==> src/rtl/elevator_call_dispatcher.sv <==
// Elevator call dispatcher: latches hall and car calls for a 4-floor car, picks the next
// target with a SCAN (keep-direction) policy, issues it to the floor state machine, waits
// for arrival and times the door dwell at each served floor.
//
// Ports
//   clk_i           rising-edge clock
//   rst_ni          synchronous active-low reset
//   hall_call_i     hall (outer) call buttons, bit i = floor i
//   car_call_i      car (inner) call buttons, bit i = floor i
//   cur_floor_i     current floor code from the floor state machine
//   outer_button_o  issued target has a pending hall call
//   inner_button_o  issued target floor code
//   req_valid_o     outer/inner_button valid; held high through travel
//   door_open_o     door dwell in progress
//   pending_o       OR of latched hall and car calls
//   timeout_err_o   sticky: car failed to reach a target in time
module elevator_call_dispatcher #(
  parameter int unsigned DWELL_CYCLES   = 8,
  parameter int unsigned TIMEOUT_CYCLES = 200,
  parameter int unsigned CNT_W          = 8
) (
  input  logic       clk_i,
  input  logic       rst_ni,
  input  logic [3:0] hall_call_i,
  input  logic [3:0] car_call_i,
  input  logic [1:0] cur_floor_i,
  output logic       outer_button_o,
  output logic [1:0] inner_button_o,
  output logic       req_valid_o,
  output logic       door_open_o,
  output logic [3:0] pending_o,
  output logic       timeout_err_o
);

  typedef enum logic [1:0] {StIdle, StIssue, StTravel, StDoor} state_e;

  state_e             state_q, state_d;
  logic [3:0]         hall_q, hall_d;
  logic [3:0]         car_q, car_d;
  logic               dir_up_q, dir_up_d;
  logic [CNT_W-1:0]   cnt_q, cnt_d;
  logic [1:0]         target_q, target_d;
  logic               outer_q, outer_d;
  logic               req_q, req_d;
  logic               door_q, door_d;
  logic               err_q, err_d;

  logic [3:0]         pending;
  logic [3:0]         cur_oh;
  logic [3:0]         clr_mask;
  logic [CNT_W-1:0]   cnt_inc;
  logic               found_up, found_dn;
  logic [1:0]         up_floor, dn_floor;

  assign pending = hall_q | car_q;
  assign cur_oh  = 4'b0001 << cur_floor_i;
  assign cnt_inc = cnt_q + CNT_W'(1);

  // Nearest pending floor above / below the car. The up scan runs downwards so the last hit
  // is the closest one; the down scan runs upwards for the same reason.
  always_comb begin
    found_up = 1'b0;
    up_floor = 2'd0;
    for (int i = 3; i >= 0; i--) begin
      if (2'(i) > cur_floor_i && pending[2'(i)]) begin
        found_up = 1'b1;
        up_floor = 2'(i);
      end
    end
    found_dn = 1'b0;
    dn_floor = 2'd0;
    for (int i = 0; i < 4; i++) begin
      if (2'(i) < cur_floor_i && pending[2'(i)]) begin
        found_dn = 1'b1;
        dn_floor = 2'(i);
      end
    end
  end

  always_comb begin
    state_d  = state_q;
    hall_d   = hall_q | hall_call_i;
    car_d    = car_q | car_call_i;
    dir_up_d = dir_up_q;
    cnt_d    = cnt_q;
    target_d = target_q;
    outer_d  = outer_q;
    req_d    = req_q;
    door_d   = door_q;
    err_d    = err_q;
    clr_mask = 4'b0000;

    unique case (state_q)
      StIdle: begin
        if (pending != 4'b0000) begin
          if ((pending & cur_oh) != 4'b0000) begin
            state_d  = StDoor;
            cnt_d    = CNT_W'(DWELL_CYCLES);
            door_d   = 1'b1;
            clr_mask = cur_oh;
          end else begin
            if (dir_up_q) begin
              if (found_up) begin
                target_d = up_floor;
              end else begin
                dir_up_d = 1'b0;
                target_d = dn_floor;
              end
            end else begin
              if (found_dn) begin
                target_d = dn_floor;
              end else begin
                dir_up_d = 1'b1;
                target_d = up_floor;
              end
            end
            // Request is registered on the way into ISSUE so it is visible during ISSUE.
            state_d = StIssue;
            req_d   = 1'b1;
            cnt_d   = '0;
          end
        end
      end
      StIssue: begin
        cnt_d   = '0;
        state_d = StTravel;
      end
      StTravel: begin
        // Arrival is tested first so it wins over a coincident timeout.
        if (cur_floor_i == target_q) begin
          state_d  = StDoor;
          req_d    = 1'b0;
          cnt_d    = CNT_W'(DWELL_CYCLES);
          door_d   = 1'b1;
          clr_mask = cur_oh;
        end else if (cnt_inc >= CNT_W'(TIMEOUT_CYCLES)) begin
          state_d  = StIdle;
          req_d    = 1'b0;
          err_d    = 1'b1;
          cnt_d    = cnt_inc;
          clr_mask = 4'b0001 << target_q;
        end else begin
          cnt_d = cnt_inc;
        end
      end
      StDoor: begin
        // Calls for the floor with the door open are dropped.
        clr_mask = cur_oh;
        cnt_d    = cnt_q - CNT_W'(1);
        if (cnt_q <= CNT_W'(1)) begin
          state_d = StIdle;
          door_d  = 1'b0;
        end
      end
      default: begin
        state_d = StIdle;
      end
    endcase

    hall_d = hall_d & ~clr_mask;
    car_d  = car_d & ~clr_mask;

    // While a request is live, outer_button mirrors the hall latch of the target floor.
    if (state_d == StIssue || state_d == StTravel) begin
      outer_d = hall_d[target_d];
    end
  end

  always_ff @(posedge clk_i) begin
    if (!rst_ni) begin
      state_q  <= StIdle;
      hall_q   <= 4'b0000;
      car_q    <= 4'b0000;
      dir_up_q <= 1'b1;
      cnt_q    <= '0;
      target_q <= 2'd0;
      outer_q  <= 1'b0;
      req_q    <= 1'b0;
      door_q   <= 1'b0;
      err_q    <= 1'b0;
    end else begin
      state_q  <= state_d;
      hall_q   <= hall_d;
      car_q    <= car_d;
      dir_up_q <= dir_up_d;
      cnt_q    <= cnt_d;
      target_q <= target_d;
      outer_q  <= outer_d;
      req_q    <= req_d;
      door_q   <= door_d;
      err_q    <= err_d;
    end
  end

  assign outer_button_o = outer_q;
  assign inner_button_o = target_q;
  assign req_valid_o    = req_q;
  assign door_open_o    = door_q;
  assign pending_o      = pending;
  assign timeout_err_o  = err_q;

endmodule
==> config.mk <==
export PLATFORM = ihp-sg13g2
export DESIGN_NAME = elevator_call_dispatcher
export DESIGN_NICKNAME = d
export VERILOG_FILES = /design/src/rtl/elevator_call_dispatcher.sv
export SDC_FILE = /design/constraint.sdc
export NUM_CORES = 1
export LEC_CHECK = 0
export ABC_AREA = 1
export BUFFER_PORTS_ARGS = -buffer_cell sg13g2_buf_2
export CORE_MARGIN = 20
export CORE_UTILIZATION = 59
export CTS_BUF_LIST = sg13g2_buf_8
export CTS_CLUSTER_SIZE = 5
export DETAILED_ROUTE_END_ITERATION = 16
export PLACE_DENSITY = 0.88
export RECOVER_POWER = 25
export SLEW_MARGIN = 25
export SYNTH_ARGS = -nofsm -noshare
export SYNTH_HDL_FRONTEND = slang
export SYNTH_SLANG_ARGS = --single-unit
==> constraint.sdc <==
create_clock -name clk_i -period 1.59 [get_ports clk_i]
set_input_delay 0.3975 -clock clk_i [delete_from_list [all_inputs] [get_ports clk_i]]
set_output_delay 0.3975 -clock clk_i [all_outputs]
set_load 0.005 [all_outputs]
==> results of run 1 <==
## sequential cells by signal, summed over array words and instances (netlist names)
| name | cells |
|---|---|
| timeout_err_o | 1 |
| req_valid_o | 1 |
| door_open_o | 1 |
| outer_button_o | 1 |
| inner_button_o | 2 |
| car_q | 4 |
| cnt_q | 8 |
| state_q | 2 |
| hall_q | 4 |
## worst max-delay path, delay by kind of cell (launching register included)
| kind | cells | cell delay, ns |
|---|---|---|
| compound gates | 1 | 0.05 |
| flops | 1 | 0.20 |
| simple gates | 12 | 1.18 |
## cell type report
cell class | count | area share [%]
multi-input combinational | 165 | 42.23
clock buffer | 5 | 3.344
timing repair buffer | 46 | 10.13
inverter | 37 | 5.864
sequential | 24 | 33.49
tie | 24 | 4.938
## through the flow
| stage | total power, mW | hold slack (ns) | util (%) |
|---|---|---|---|
| after global placement | 1.576 | 0.2785 | 75.08 |
| after detailed placement | 1.585 | 0.2890 | 75.08 |
| after floorplan | 1.392 | 0.2693 | - |
| final | 2.005 | 0.2909 | 79.41 |
| after global routing | 2.113 | 0.3192 | 79.41 |
| after CTS | 1.970 | 0.2970 | 77.74 |
## power by group through the flow
stage / logic (mW) / clock network, mW / registers, mW
2_1_floorplan: 0.395 / 0 / 0.997
3_3_place_gp: 0.566 / 0 / 1.01
3_5_place_dp: 0.575 / 0 / 1.01
4_1_cts: 0.583 / 0.385 / 1.00
5_1_grt: 0.689 / 0.406 / 1.02
6_report: 0.614 / 0.383 / 1.01
## Yosys cell counts, types with 3 or more instances
cell type and instances:
nand3_1 11, nor3_1 10, inv_1 36, nand4_1 6, nand2_1 32, dfrbpq_1 24
nand2_2 6, or2_1 3, nor2_1 42, o21ai_1 15, xnor2_1 7, a22oi_1 7
a21oi_1 13, nor2b_1 3
## placed cells by master (no fill, tap or decap), drive strengths merged, types with 6 or more instances in the layout
cell	instances
buf	51
nor2	43
nand2	38
inv	37
tiehi	24
dfrbpq	24
o21ai	15
a21oi	14
nand3	11
nor3	11
xnor2	7
a22oi	7
nand4	6
## kinds of logic (layout without fill, tap and decap cells)
group / count (synthesis) / count (layout) / synth area share [%]
AND/OR/NAND/NOR: 121 / 121 / 35.36
other: 1 / 24 / 0.2530
flip-flops: 24 / 24 / 40.99
buffers and inverters: 38 / 88 / 7.338
AO/OA/AOI/OAI: 37 / 37 / 12.52
XOR/XNOR: 7 / 7 / 3.542
## what timing repair did
item	in CTS	in global routing
setup buffers	0	9
setup endpoints to repair	0	6
gates resized for setup	0	6
## per-layer routing
metal,global-route usage [%],vias to the layer above
Metal2,17.61,752
Metal4,0.03949,0
Metal5,0,-
Metal3,11.02,68
Metal1,-,887
## worst max path at each step
stage                                  endpoint  slack (ns)
floorplan           outer_button_o$_SDFFE_PN0P_        0.14
global placement    outer_button_o$_SDFFE_PN0P_        0.08
detailed placement  outer_button_o$_SDFFE_PN0P_        0.03
CTS                 outer_button_o$_SDFFE_PN0P_        0.08
global route        outer_button_o$_SDFFE_PN0P_       -0.06
finish              outer_button_o$_SDFFE_PN0P_        0.06
==> metrics.cfg, run 1 <==
[status]
status = finished clean

[hold_path]
holdPathEnd = door_open_o$_SDFFE_PN0P_
hold_path_depth = 2
hp-class = reg2reg
min-delay-start = door_open_o$_SDFFE_PN0P_

[logic_synthesis]
ys_seq_area_share_pct = 40.99
ys_ff_latch = 24
synthCells = 228
synth_cell_types = 26
synth_area_per_cell_sq_um = 12.58
synth_area_leader_cell = dfrbpq_1
synth.area.top_cells = dfrbpq_1 41%, nor2_1 11%, nand2_1 8.1%
synth_ff_type = dfrbpq_1
synthesis.area_sq_um = 2869
synth-warning-count = 1
yosys.area.top_type_share_pct = 40.99

[grt]
grt_use_total_pct = 6.957
grt_start_max_net_pins = 9
gr-total-overflow = 0
grt_pass1_wl_um = 9460
grt_pass1_vias = 1612
antenna_found_initial = 0

[worst_setup_path]
r2r_slack_ns = 0.06
worstSetupStartpoint = cnt_q[1]$_SDFFE_PN0P_
cpPeakStageDelay_ns = 0.20
start_kind = flip-flop
crit_fanout = 5
rr_endpoint = outer_button_o$_SDFFE_PN0P_
worstPathCellList = nand2_2, nor3_2, nand3_1, nand2_2, nand3_1, nor2_1, nand3_1, nand3_1, nor2b_1, nor2b_1, nand2_1, nand2_2, a21oi_2
cp.required_ns = 1.62
path_class = reg2reg
endpoint_kind = flip-flop
cp_common_cell = nand3_1
arrival_ns = 1.56
cp_slowest_cell = dfrbpq_2
r2r_cells = 13
timing.rr.start = cnt_q[1]$_SDFFE_PN0P_

[floorplanning]
io_pins = 22
fp.dieW_um = 109.7
die_h_um = 109.7
dieArea_sq_um = 12040
start_util_pct = 64.58
rows = 17
core_sq_um = 4442
nWellTaps = 0

[detailed_routing]
via_count = 1707
drc = 0
ant_nets = 0
wl_metal2_um = 3071
wl_metal4_um = 360
wl_per_cell_um = 20.45
top_layer = Metal4
drt_first_pass_iters = 4
drt-total-wl_um = 6154
initialDrtViolationCount = 92
avgViaCountPerCell = 5.671
wl_metal3_um = 2722

[clock_network]
cts_root_buf = buf_8
ctsHoldBuffers = 0
h-tree-depth = 2
clk_pin_slew_ns = 0.03
clk_latency_ns = 0.14
clockBufferDepth = 2
cts.sinks = 24
cts_inserted_buffers = 5
cts_tree = done

[placement]
pre_cts_ws_ns = 0.02525
hpwl_um = 4605
place.gp.congestion = 0.4887
place_area_sq_um = 3335
port_buffers = 21
dp_cells = 287

[finish]
fillCellCount = 201
diodes = 0
nNetsFinal = 315
design_area_sq_um = 3527
area_delta_synth_final_pct = 22.96
multiInputGateArea_sq_um = 1490
finalNonFillerCells = 301
drive_gt1_share_pct = 11.63
seq_area_sq_um = 1181

[power_and_ir_drop]
power_frac_comb_pct = 30.6
p_int_mw = 1.415
p_seq_share_pct = 50.3
p_per_area_nw_per_um2 = 568.4
irDropWorstVdd_uv = 6434
p_sw_uw = 589.6
p_leak_nw = 74.05
pwr-share-clk_pct = 19.1
swShare_pct = 29.41

[timing]
drv_fanout = 0
fin_setup_tns_ns = 0
drv_slew = 0
finalSetupViolCount = 0
hold_viol_final = 0
skew_ns = 0.003687
worst-slew-pin-transition_ns = 0.3446
max_freq_mhz = 652.6
relSlewSlack_pct = 86.26
period_share_pct = 96.37
timing.final.crit_period_ns = 1.532
setup_ws_ns = 0.05775

[flow_run]
cap_violations = 0

Power figures use the tool's default switching activity.
==> run 2: changes to the inputs <==
--- a/config.mk
+++ b/config.mk
@@ -8,11 +8,11 @@
 export ABC_AREA = 1
 export BUFFER_PORTS_ARGS = -buffer_cell sg13g2_buf_2
 export CORE_MARGIN = 20
-export CORE_UTILIZATION = 59
+export CORE_UTILIZATION = 60
 export CTS_BUF_LIST = sg13g2_buf_8
 export CTS_CLUSTER_SIZE = 5
 export DETAILED_ROUTE_END_ITERATION = 16
-export PLACE_DENSITY = 0.88
+export PLACE_DENSITY = 0.9
 export RECOVER_POWER = 25
 export SLEW_MARGIN = 25
 export SYNTH_ARGS = -nofsm -noshare
==> constraint.sdc (replaced) <==
create_clock -name clk_i -period 1.8 [get_ports clk_i]
set_input_delay 0.45 -clock clk_i [delete_from_list [all_inputs] [get_ports clk_i]]
set_output_delay 0.45 -clock clk_i [all_outputs]
set_load 0.005 [all_outputs]
==> metrics.cfg, run 2 (synthesis results as in run 1) <==
[clock_network]
h-tree-depth = 2
cts_inserted_buffers = 5
cts_tree = done
clk_pin_slew_ns = 0.03
clockBufferDepth = 2
clk_latency_ns = 0.14
ctsHoldBuffers = 0
cts_root_buf = buf_8
cts.sinks = 24

[hold_path]
hp-class = reg2reg

[finish]
final_cell_mix = 41 x nor2_1, 36 x inv_1, 32 x nand2_1
drive_gt1_share_pct = 10.99
reg.largest.list = cnt_q x8, car_q x4, hall_q x4
largest_reg_flops = 8
top_register = cnt_q
nNetsFinal = 296
final_common_cell = nor2_1
area_delta_synth_final_pct = 17.46
diodes = 0
fillCellCount = 224
finalNonFillerCells = 282

[timing]
relSlewSlack_pct = 89.91
timing.final.crit_period_ns = 1.625
setup_ws_ns = 0.1747
finalSetupViolCount = 0
worst-slew-pin-transition_ns = 0.2530
drv_fanout = 0
hold_viol_final = 0
period_share_pct = 90.30
fin_setup_tns_ns = 0
drv_slew = 0
fin_hold_ws_ns = 0.2823
rsz0062_at_grt = no
skew_ns = 0.002432
max_freq_mhz = 615.3

[grt]
grt_start_max_net_pins = 9
antenna_found_initial = 0
gr-total-overflow = 0
grt_pass1_wl_um = 9172
grt_use_total_pct = 6.829
grt_pass1_vias = 1604

[floorplanning]
io_pins = 22
nWellTaps = 0
rows = 17
core_sq_um = 4411
fp.dieW_um = 109.1
dieArea_sq_um = 11910
die_h_um = 109.1
start_util_pct = 65.03

[power_and_ir_drop]
swShare_pct = 28.37
p_seq_share_pct = 52.0
pwr-share-clk_pct = 19.4
p_int_mw = 1.224
irDropWorstVdd_uv = 5341
power_mw = 1.710
p_sw_uw = 485.0
p_leak_nw = 77.86
power_frac_comb_pct = 28.6
p_per_area_nw_per_um2 = 507.4

[detailed_routing]
wl_per_cell_um = 19.82
drt_first_pass_iters = 4
drt-total-wl_um = 5588
wl_metal2_um = 2806
initialDrtViolationCount = 105
via_count = 1600
drc = 0
avgViaCountPerCell = 5.674
wl_metal4_um = 321
ant_nets = 0
wl_metal3_um = 2373

[placement]
pre_cts_ws_ns = 0.1115
dp_cells = 277
port_buffers = 21
place.gp.congestion = 0.4918
hpwl_um = 4460

[status]
status = finished clean

[worst_setup_path]
r2r_slack_ns = 0.17
endpoint_kind = flip-flop
worstSetupStartpoint = cnt_q[2]$_SDFFE_PN0P_
endpoint = outer_button_o$_SDFFE_PN0P_
cp.required_ns = 1.82
start_kind = flip-flop
timing.rr.start = cnt_q[2]$_SDFFE_PN0P_
rr_endpoint = outer_button_o$_SDFFE_PN0P_
path_class = reg2reg
arrival_ns = 1.65
r2r_cells = 13
crit_fanout = 6

[flow_run]
cap_violations = 0

==> run 2: worst min path at each step <==
stage                                    start                         end  slack, ns  cells after the start
global route          door_open_o$_SDFFE_PN0P_    door_open_o$_SDFFE_PN0P_       0.30                      2
finish                door_open_o$_SDFFE_PN0P_    door_open_o$_SDFFE_PN0P_       0.28                      2
detailed placement    door_open_o$_SDFFE_PN0P_    door_open_o$_SDFFE_PN0P_       0.28                      2
global placement      door_open_o$_SDFFE_PN0P_    door_open_o$_SDFFE_PN0P_       0.28                      2
floorplan           timeout_err_o$_SDFFE_PN0P_  timeout_err_o$_SDFFE_PN0P_       0.27                      2
CTS                   door_open_o$_SDFFE_PN0P_    door_open_o$_SDFFE_PN0P_       0.29                      2
==> run 2: layer usage <==
layer / part of all wire (%) / track usage, % / up-vias
Metal5: 1.5 / 0 / -
Metal2: 50 / 17.48 / 694
Metal3: 42 / 10.50 / 55
Metal4: 5.7 / 0.2400 / 6
Metal1: - / - / 845
==> run 2: per-stage QoR <==
step | area [sq um] | util [%]
floorplan | 3035 | -
global placement | 3262 | 73.96
detailed placement | 3262 | 73.96
CTS | 3380 | 76.64
global route | 3369 | 76.39
finish | 3369 | 76.39
==> run 2: power by group through the flow <==
stage,logic [mW],clock network [mW],registers [mW]
floorplan,0.349,0,0.881
global placement,0.474,0,0.894
detailed placement,0.482,0,0.895
CTS,0.490,0.337,0.889
global route,0.556,0.357,0.897
finish,0.489,0.331,0.889
==> run 2: area by class of cell <==
class	instances	area [sq um]	share of cell area (%)
multi-input cells	165	1479	43.89
flip-flops and latches	24	1176	34.89
repair buffers	27	219.5	6.516
inverters	37	203.2	6.031
tie cells	24	174.2	5.170
clock buffers	5	117.9	3.500
==> run 2: critical path, stage by stage (launching register included) <==
cell and delay, ns:
dfrbpq_1 0.23, inv_1 0.08, nor3_2 0.20, nand3_1 0.15, nand2_2 0.06, nand2_2 0.06
nor2b_2 0.05, nand3_1 0.13, o21ai_1 0.25, nor2_1 0.09, nor2_2 0.07, nand2_2 0.06
nand2_2 0.04, a21oi_2 0.04
==> run 2: repair_timing <==
action	in CTS	in global routing
setup endpoints to repair	0	1
endpoints found under the hold margin	0	0
setup buffers	0	0
gates resized for setup	0	1
